==> config.mk <==
export PLATFORM = ihp-sg13g2
export DESIGN_NAME = binary_to_bcd_seq
export DESIGN_NICKNAME = d
export VERILOG_FILES = /design/src/rtl/binary_to_bcd_seq_pkg.sv /design/src/rtl/binary_to_bcd_seq_digit_adj.sv /design/src/rtl/binary_to_bcd_seq.sv
export SDC_FILE = /design/constraint.sdc
export NUM_CORES = 1
export LEC_CHECK = 0
export ABC_AREA = 1
export BUFFER_PORTS_ARGS = -buffer_cell sg13g2_buf_4
export CAP_MARGIN = 20
export CORE_MARGIN = 18
export CORE_UTILIZATION = 55
export DETAILED_ROUTE_END_ITERATION = 6
export GPL_TIMING_DRIVEN = 0
export PLACE_DENSITY = 0.83
export RECOVER_POWER = 100
export SLEW_MARGIN = 10
export SYNTH_ARGS = -nofsm -noshare
export SYNTH_HDL_FRONTEND = slang
export SYNTH_SLANG_ARGS = --single-unit
==> constraint.sdc <==
create_clock -name clk -period 0.9 [get_ports clk]
set_input_delay 0.045 -clock clk [delete_from_list [all_inputs] [get_ports clk]]
set_output_delay 0.045 -clock clk [all_outputs]
set_load 0.03 [all_outputs]
==> src/rtl/binary_to_bcd_seq_pkg.sv <==
// binary_to_bcd_seq_pkg: shared definitions for the sequential binary-to-BCD converter.
//   state_e          FSM state encoding (IDLE=0, CALC=1, DONE=2)
//   BcdThresh        digits at or above this value are corrected before a shift
//   BcdCorr          correction added to such a digit
//   BcdMax           largest legal BCD digit, used when saturating on overflow
package binary_to_bcd_seq_pkg;

  typedef enum logic [1:0] {
    StIdle = 2'd0,
    StCalc = 2'd1,
    StDone = 2'd2
  } state_e;

  localparam logic [3:0] BcdThresh = 4'd5;
  localparam logic [3:0] BcdCorr   = 4'd3;
  localparam logic [3:0] BcdMax    = 4'd9;

endpackage

==> src/rtl/binary_to_bcd_seq_digit_adj.sv <==
// bcd_digit_adj: combinational shift-and-add-3 correction for one BCD digit.
//   digit_i  [3:0]  current digit (0..9)
//   digit_o  [3:0]  digit_i + 3 when digit_i >= 5, else digit_i
// A corrected digit of 5..9 becomes 8..12, so its MSB carries into the next
// digit on the following left shift.
module bcd_digit_adj
  import binary_to_bcd_seq_pkg::*;
(
  input  logic [3:0] digit_i,
  output logic [3:0] digit_o
);

  assign digit_o = (digit_i >= BcdThresh) ? (digit_i + BcdCorr) : digit_i;

endmodule

==> src/rtl/binary_to_bcd_seq.sv <==
// binary_to_bcd_seq: sequential double-dabble binary-to-BCD converter, one shift per cycle.
//   clk      clock, rising edge
//   rst      asynchronous active-high reset
//   in_val   input word valid
//   in_rdy   converter idle, accepting (Moore, registered)
//   in_bin   [p_nbits-1:0] unsigned value, sampled only at the input handshake
//   out_val  result valid (Moore, registered)
//   out_rdy  consumer accepts result
//   out_bcd  [4*p_ndigits-1:0] packed BCD, digit k in bits [4k+3:4k]
//   ovf      only with BINARY_TO_BCD_SEQ_OVERFLOW_EN: result did not fit p_ndigits
// Optional feature macro: BINARY_TO_BCD_SEQ_OVERFLOW_EN. When defined, a value that
// does not fit is reported on ovf and out_bcd saturates to all nines; otherwise the
// carry out of the top digit is dropped and out_bcd = in_bin mod 10^p_ndigits.
module binary_to_bcd_seq
  import binary_to_bcd_seq_pkg::*;
#(
  parameter int unsigned p_nbits   = 8,
  parameter int unsigned p_ndigits = 3
) (
  input  logic                     clk,
  input  logic                     rst,
  input  logic                     in_val,
  output logic                     in_rdy,
  input  logic [p_nbits-1:0]       in_bin,
  output logic                     out_val,
  input  logic                     out_rdy,
  output logic [4*p_ndigits-1:0]   out_bcd
`ifdef BINARY_TO_BCD_SEQ_OVERFLOW_EN
  ,
  output logic                     ovf
`endif
);

  localparam int unsigned BcdW = 4 * p_ndigits;
  localparam int unsigned CntW = $clog2(p_nbits + 1);

  state_e              state_q;
  logic [p_nbits-1:0]  sh_q;
  logic [BcdW-1:0]     bcd_q;
  logic [CntW-1:0]     cnt_q;
  logic                in_rdy_q;
  logic                out_val_q;

  logic [BcdW-1:0]     bcd_adj;
  logic [BcdW-1:0]     bcd_step;
  logic [p_nbits-1:0]  sh_step;

  for (genvar g = 0; g < p_ndigits; g++) begin : g_adj
    bcd_digit_adj u_adj (
      .digit_i (bcd_q[4*g +: 4]),
      .digit_o (bcd_adj[4*g +: 4])
    );
  end

  // One double-dabble step: corrected digits and shift register move left as one
  // vector; the top bit of bcd_adj falls off (it is the carry out of the top digit).
  assign bcd_step = {bcd_adj[BcdW-2:0], sh_q[p_nbits-1]};
  assign sh_step  = sh_q << 1;

`ifdef BINARY_TO_BCD_SEQ_OVERFLOW_EN
  logic ovf_q;
  logic carry_out;

  assign carry_out = bcd_adj[BcdW-1];
`endif

  always_ff @(posedge clk or posedge rst) begin
    if (rst) begin
      state_q   <= StIdle;
      sh_q      <= '0;
      bcd_q     <= '0;
      cnt_q     <= '0;
      in_rdy_q  <= 1'b1;
      out_val_q <= 1'b0;
`ifdef BINARY_TO_BCD_SEQ_OVERFLOW_EN
      ovf_q     <= 1'b0;
`endif
    end else begin
      unique case (state_q)
        StIdle: begin
          if (in_val) begin
            sh_q     <= in_bin;
            bcd_q    <= '0;
            cnt_q    <= CntW'(p_nbits);
            in_rdy_q <= 1'b0;
            state_q  <= StCalc;
`ifdef BINARY_TO_BCD_SEQ_OVERFLOW_EN
            ovf_q    <= 1'b0;
`endif
          end
        end
        StCalc: begin
          bcd_q <= bcd_step;
          sh_q  <= sh_step;
          cnt_q <= cnt_q - 1'b1;
`ifdef BINARY_TO_BCD_SEQ_OVERFLOW_EN
          if (carry_out) ovf_q <= 1'b1;
`endif
          // cnt_q == 1 means this edge performs the final shift.
          if (cnt_q == CntW'(1)) begin
            out_val_q <= 1'b1;
            state_q   <= StDone;
          end
        end
        StDone: begin
          if (out_rdy) begin
            out_val_q <= 1'b0;
            in_rdy_q  <= 1'b1;
            state_q   <= StIdle;
          end
        end
        default: begin
          out_val_q <= 1'b0;
          in_rdy_q  <= 1'b1;
          state_q   <= StIdle;
        end
      endcase
    end
  end

  assign in_rdy  = in_rdy_q;
  assign out_val = out_val_q;

`ifdef BINARY_TO_BCD_SEQ_OVERFLOW_EN
  assign ovf     = out_val_q & ovf_q;
  assign out_bcd = (out_val_q && ovf_q) ? {p_ndigits{BcdMax}} : bcd_q;
`else
  assign out_bcd = bcd_q;
`endif

endmodule

==> impl_metrics.py, run 1 <==
metrics = {
    "cells_and_area": {
        "final_common_cell": "nand2_1",
        "syn2layout_area_growth_pct": 29.7,
        "layout.cells.non_filler": 228,
        "final_net_count": 242,
        "fillers": 165,
        "multi_input_area_um2": 1030,
        "n_antenna_cell": 0,
        "regArea_um2": 1380,
        "drive_gt1_share_pct": 23.2,
        "layout_common_cells": "36 x nand2_1, 29 x buf_1, 25 x dfrbpq_1",
    },
    "clock_network": {
        "cts_num_sinks": 28,
        "clk_latency_ps": 210,
        "cts_max_level": 2,
        "cts_tree": "done",
        "clock-root-buffer": "buf_2",
        "clk_pin_slew_ps": 80,
        "cts_buffers": 5,
        "cts_buffer_depth": 2,
    },
    "detailed_routing": {
        "routed_wl_um": 5860,
        "vias": 1449,
        "routedWlPerCell_um": 25.7,
        "drt.antenna.violating_nets": 0,
        "dr_wl_metal3_um": 2190,
        "drtPass1Iterations": 4,
        "drc": 0,
        "vias_per_cell": 6.36,
        "wl_metal2_um": 3250,
        "dr.first_iter.drc_count": 163,
        "wl_metal4_um": 418,
    },
    "grt": {
        "antenna_found_initial": 0,
        "grt_first_pass_wirelength_um": 8450,
        "grt_pass1_vias": 1302,
        "grt_usage_pct": 7.10,
        "overflow": 0,
        "grt_max_degree": 9,
    },
    "timing": {
        "clock_skew_ps": 2.36,
        "period_minus_slack_ps": 900,
        "setup_viol_count_final": 2,
        "fin_ws_ps": -0.424,
        "slew_headroom_pct": 90.3,
        "drv_fanout": 0,
        "max_freq_mhz": 1110,
        "rsz0062_at_grt": "yes",
        "period_share_pct": 100,
        "tightest_slew_ps": 242,
        "hold_ws_ps": 53.7,
        "hold_viol": 0,
        "slew_viol_final": 0,
    },
    "place": {
        "io_buffers": 25,
        "dp.final_hpwl_um": 3780,
        "place_inst": 206,
        "gp_congestion": 0.474,
    },
    "synth": {
        "synth_cell_types": 20,
        "synthesis.nets": 182,
        "ys_seq_area_share_pct": 53.3,
        "synth_area_um2": 2570,
        "synth_seq_cells": 28,
        "synth_warnings": 1,
        "synth_cells": 170,
        "avgSynthCellArea_um2": 15.1,
    },
    "worst_hold_path": {
        "hold_class": "input port to flop",
        "hold_start": "in_val",
    },
    "run_status": {
        "violations": "setup timing",
        "status": "complete, but fails checks",
    },
    "setup_path": {
        "cp_cell_sequence": "inv_4 -> nor2_2 -> buf_8 -> buf_16 -> buf_1 -> nand3_1 -> nand3_1",
        "path_class": "flop to flop",
        "crit_path_start_kind": "flop",
        "crit_required_ps": 990,
        "cp_max_fo": 5,
        "worst_path_max_delay_cell": "dfrbpq_2",
        "cp_slowest_stage_delay_ps": 220,
        "critical_path.top_delay_family": "buffers and inverters",
        "worst-path-buf-inv": 4,
        "r2r-start": "state_q[0]$_DFFE_PP0P_",
        "crit_path_start": "state_q[0]$_DFFE_PP0P_",
        "cp_data_arrival_time_ps": 990,
        "cpMostUsedCell": "nand3_1",
        "end_kind": "flop",
    },
    "die": {
        "ios": 26,
        "num_rows": 17,
        "dieHeight_um": 104,
        "tap_cells": 0,
        "die_x_um": 104,
        "coreArea_um2": 4350,
        "dieArea_um2": 10900,
        "start_util_pct": 59.2,
    },
    "job": {
        "maxCapViolations": 0,
    },
    "power": {
        "swShare_pct": 35.3,
        "p_comb_share_pct": 47.8,
        "leakage_nw": 94.5,
        "netSwitchingPower_mw": 2.11,
        "clock_power_share_pct": 6.1,
        "power.density_nw_per_um2": 1790,
        "vdd_drop_max_uv": 15400,
        "seqPwrFrac_pct": 46.1,
        "p_int_mw": 3.86,
        "p_total_mw": 5.97,
    },
}
## final cells by class
type / count / share of cell area [%]
sequential: 28 / 41.3
buffer: 4 / 3.05
clock buffer: 5 / 1.36
multi-input combinational: 113 / 31.0
inverter: 25 / 4.62
timing repair buffer: 53 / 18.7
## final timing paths
kind / to / slack (ps) / depth (start not counted)
worst min register to register: out_bcd[0]$_DFFE_PP0P_ / 310 / 2
min in group asynchronous: sh_q[2]$_DFFE_PP0P_ / 470 / 4
worst max-delay path: cnt_q[3]$_DFFE_PP0P_ / -0.4 / 7
worst min-delay path: state_q[0]$_DFFE_PP0P_ / 50 / 3
worst max register to register: cnt_q[3]$_DFFE_PP0P_ / -0.4 / 7
max in group asynchronous: out_bcd[3]$_DFFE_PP0P_ / 320 / 4
## stage by stage
step                      cell area, µm²  utilization (%)  setup slack [ps]  TNS [ps]
after floorplan                     2570                -              49.3         0
after global placement              2940             67.5             -78.4     -2150
after detailed placement            3020             69.3              -311     -5450
after CTS                           3170             72.9              4.26         0
after global routing                3340             76.7             -49.8      -403
final                               3340             76.7            -0.424    -0.622
## flip-flops by register name, indices dropped and copies added, names as in the netlist
register	count
cnt_q	4
in_rdy	1
out_bcd	12
out_val	1
sh_q	8
state_q	2
## power groups by stage
| stage | Combinational [mW] | Sequential (mW) | Clock [mW] |
|---|---|---|---|
| 2_1_floorplan | 1.26 | 2.92 | 0 |
| 3_3_place_gp | 2.04 | 2.74 | 0 |
| 3_5_place_dp | 2.20 | 2.77 | 0 |
| 4_1_cts | 2.41 | 2.74 | 0.366 |
| 5_1_grt | 3.08 | 2.79 | 0.413 |
| 6_report | 2.85 | 2.75 | 0.361 |
## routing by layer
| layer | share of wire (%) | track usage, % | vias up |
|---|---|---|---|
| Metal5 | 0 | 0 | - |
| Metal4 | 7.1 | 0.180 | 0 |
| Metal3 | 37 | 9.42 | 73 |
| Metal2 | 55 | 20.3 | 691 |
| Metal1 | - | - | 685 |
## Yosys cell counts, drive strengths merged
cell	number	share of area (%)
and3	1	0.49
a22oi	2	0.84
xnor2	3	1.7
nor2	9	2.7
buf	4	2.8
nand2	45	13
o21ai	18	6.3
nand2b	6	2.1
a21oi	17	6.2
nand3	8	2.8
inv	25	5.8
nand3b	4	2.0
dfrbpq	28	53
## kinds of logic after synthesis
kind of cell	share of synthesized area, %
AOI/OAI and AO/OA	13.4
xor gates and xnor gates	1.69
buffers and inverters	8.53
DFF	53.3
and+or+nand+nor	23.1
## repair_timing
item	CTS	global route
pin swaps	0	5
hold buffers	1	1
endpoints found under the hold margin	1	1
gates resized for setup	16	25
setup buffers	4	11
endpoints found under the setup margin	27	23
## worst register-to-register path: stages (launching register included)
cell	delay, ps
dfrbpq_2	220
inv_4	40
nor2_2	80
buf_8	100
buf_16	70
buf_1	90
nand3_1	100
nand3_1	70
Power figures use the tool's default switching activity.
==> run 2, diff against run 1 <==
==> constraint.sdc (replaced) <==
create_clock -name clk -period 0.85 [get_ports clk]
set_input_delay 0 -clock clk [delete_from_list [all_inputs] [get_ports clk]]
set_output_delay 0 -clock clk [all_outputs]
set_load 0.03 [all_outputs]
==> run 2 against run 1 <==
  * The flow still finishes with violations (setup timing)
  * Power rose by 21%
  * Non-clock buffer count rose by 18
  * Sequential power rose by 7%
  * Design area rose by 12%
  * Via count rose by 10%
  * Routed wire length rose by 27%
  * Fmax rose by 1.3%
  * Largest cell class unchanged
  * Clock power rose by 29%
  * Flip-flop and latch count did not move
  * Largest power group unchanged
==> impl_metrics.py, run 2 (synthesis gave the netlist of run 1 again) <==
metrics = {
    "run_status": {
        "status": "complete, but fails checks",
        "violations": "setup timing",
    },
    "detailed_routing": {
        "routedWlPerCell_um": 29.9,
        "vias": 1598,
        "drc": 0,
        "routed_wl_um": 7440,
        "drt.antenna.violating_nets": 0,
        "dr.first_iter.drc_count": 134,
        "vias_per_cell": 6.42,
        "drtPass1Iterations": 4,
    },
    "place": {
        "dp.final_hpwl_um": 3730,
        "gp_congestion": 0.489,
        "io_buffers": 25,
    },
    "grt": {
        "grt_usage_pct": 7.90,
        "overflow": 0,
        "antenna_found_initial": 0,
        "grt_max_degree": 9,
        "grt_first_pass_wirelength_um": 9190,
        "grt_pass1_vias": 1347,
    },
    "clock_network": {
        "cts_tree": "done",
        "clk_pin_slew_ps": 90,
        "clk_latency_ps": 230,
        "clock-root-buffer": "buf_2",
        "cts_buffers": 5,
        "cts_num_sinks": 28,
        "cts_max_level": 2,
        "cts_buffer_depth": 2,
    },
    "setup_path": {
        "cp_cell_sequence": "inv_1 -> nand2_2 -> nand2_2 -> nand2_2 -> buf_1 -> xnor2_1 -> o21ai_1",
        "worst_path_max_delay_cell": "dfrbpq_2",
        "end_kind": "flop",
        "crit_path_start_kind": "flop",
        "cpMostUsedCell": "nand2_2",
        "r2r_setup_slack_ps": -40,
        "critical_path.top_delay_family": "flip-flops",
        "cp_max_fo": 4,
        "worst-path-buf-inv": 2,
        "crit_required_ps": 950,
        "path_class": "flop to flop",
        "cp_slowest_stage_delay_ps": 230,
        "cp_data_arrival_time_ps": 980,
    },
    "timing": {
        "drv_fanout": 0,
        "period_minus_slack_ps": 889,
        "final.setup.tns_ps": -323,
        "clock_skew_ps": 14.6,
        "fin_ws_ps": -39.1,
        "hold_viol": 0,
        "period_share_pct": 105,
        "slew_viol_final": 0,
        "max_freq_mhz": 1120,
        "rsz0062_at_grt": "yes",
        "tightest_slew_ps": 242,
        "setup_viol_count_final": 18,
        "slew_headroom_pct": 90.4,
    },
    "die": {
        "die_x_um": 104,
        "coreArea_um2": 4350,
        "tap_cells": 0,
        "dieArea_um2": 10900,
        "ios": 26,
        "num_rows": 17,
        "dieHeight_um": 104,
        "start_util_pct": 59.2,
    },
    "power": {
        "p_total_mw": 7.22,
        "netSwitchingPower_mw": 2.64,
        "swShare_pct": 36.6,
        "power.density_nw_per_um2": 1930,
        "leakage_nw": 80.2,
        "p_comb_share_pct": 52.9,
        "p_int_mw": 4.58,
        "seqPwrFrac_pct": 40.6,
        "vdd_drop_max_uv": 25500,
        "clock_power_share_pct": 6.5,
    },
    "job": {
        "maxCapViolations": 0,
    },
    "worst_hold_path": {
        "hold_class": "input port to flop",
    },
    "cells_and_area": {
        "final_net_count": 260,
        "final_common_cell": "buf_1",
        "fillers": 132,
        "finalCoreUtilization_pct": 85.9,
        "largest_register_ffs": 12,
        "syn2layout_area_growth_pct": 45.3,
        "drive_gt1_share_pct": 27.7,
        "layout_common_cells": "45 x buf_1, 26 x nand2_1, 25 x dfrbpq_1",
        "n_antenna_cell": 0,
    },
}
## run 2: cell count changes in the layout (fill, tap and decap cells not counted), sizes merged
cell / before / now
buf: 59 / 78
dlygate4sd3: 2 / 4
## run 2: layout make-up
class | instances | area, µm² | share of cell area, %
timing repair buffer | 71 | 878 | 23.5
multi-input combinational | 113 | 1080 | 28.8
buffer | 4 | 160 | 4.27
clock buffer | 8 | 67.1 | 1.80
inverter | 25 | 180 | 4.81
sequential | 28 | 1380 | 36.8
## run 2: timing repair
action | in CTS | in global routing
setup buffers | 12 | 22
endpoints found under the hold margin | 4 | 1
setup endpoints to repair | 27 | 25
pin swaps | 4 | 16
gates resized for setup | 28 | 37
hold buffers | 3 | 1
## run 2: through the flow
| stage | area (µm²) | hold WS [ps] | instances | setup slack, ps |
|---|---|---|---|---|
| finish | 3740 | 23.9 | 249 | -39.1 |
| detailed placement | 3020 | 178 | 206 | -322 |
| global placement | 2940 | 178 | 195 | -88.5 |
| CTS | 3380 | 5.80 | 229 | 2.23 |
| floorplan | 2580 | 103 | 170 | 14.5 |
| global route | 3740 | -7.62 | 249 | -111 |
## run 2: worst paths after layout
check / startpoint / end / cells past startpoint
setup reg to reg: out_bcd[9]$_DFFE_PP0P_ / out_bcd[9]$_DFFE_PP0P_ / 7
setup / recovery: out_bcd[9]$_DFFE_PP0P_ / out_bcd[9]$_DFFE_PP0P_ / 7
hold reg to reg: in_rdy$_DFFE_PP1P_ / in_rdy$_DFFE_PP1P_ / 2
hold / removal: out_rdy / state_q[1]$_DFFE_PP0P_ / 3
min in group asynchronous: rst / sh_q[2]$_DFFE_PP0P_ / 4
max in group asynchronous: rst / out_bcd[11]$_DFFE_PP0P_ / 4
## run 2: metal layers
layer | GRT usage, % | vias to the layer above | wire [µm] | share of wire [%]
Metal3 | 10.5 | 124 | 2830 | 38
Metal2 | 21.9 | 750 | 3710 | 50
Metal1 | - | 724 | - | -
Metal5 | 0 | - | 0 | 0
Metal4 | 0.810 | 0 | 901 | 12
## run 2: tightest hold or removal path: stages
cell and delay, ps:
buf_4 60, nand3b_1 90, nand2_1 60
## run 2: power by group through the flow
| stage | Clock (mW) | Combinational (mW) | Sequential, mW |
|---|---|---|---|
| after global routing | 0.514 | 4.07 | 2.97 |
| after global placement | 0 | 2.17 | 2.91 |
| after floorplan | 0 | 1.34 | 3.10 |
| final | 0.467 | 3.82 | 2.94 |
| after CTS | 0.437 | 2.87 | 2.90 |
| after detailed placement | 0 | 2.32 | 2.94 |
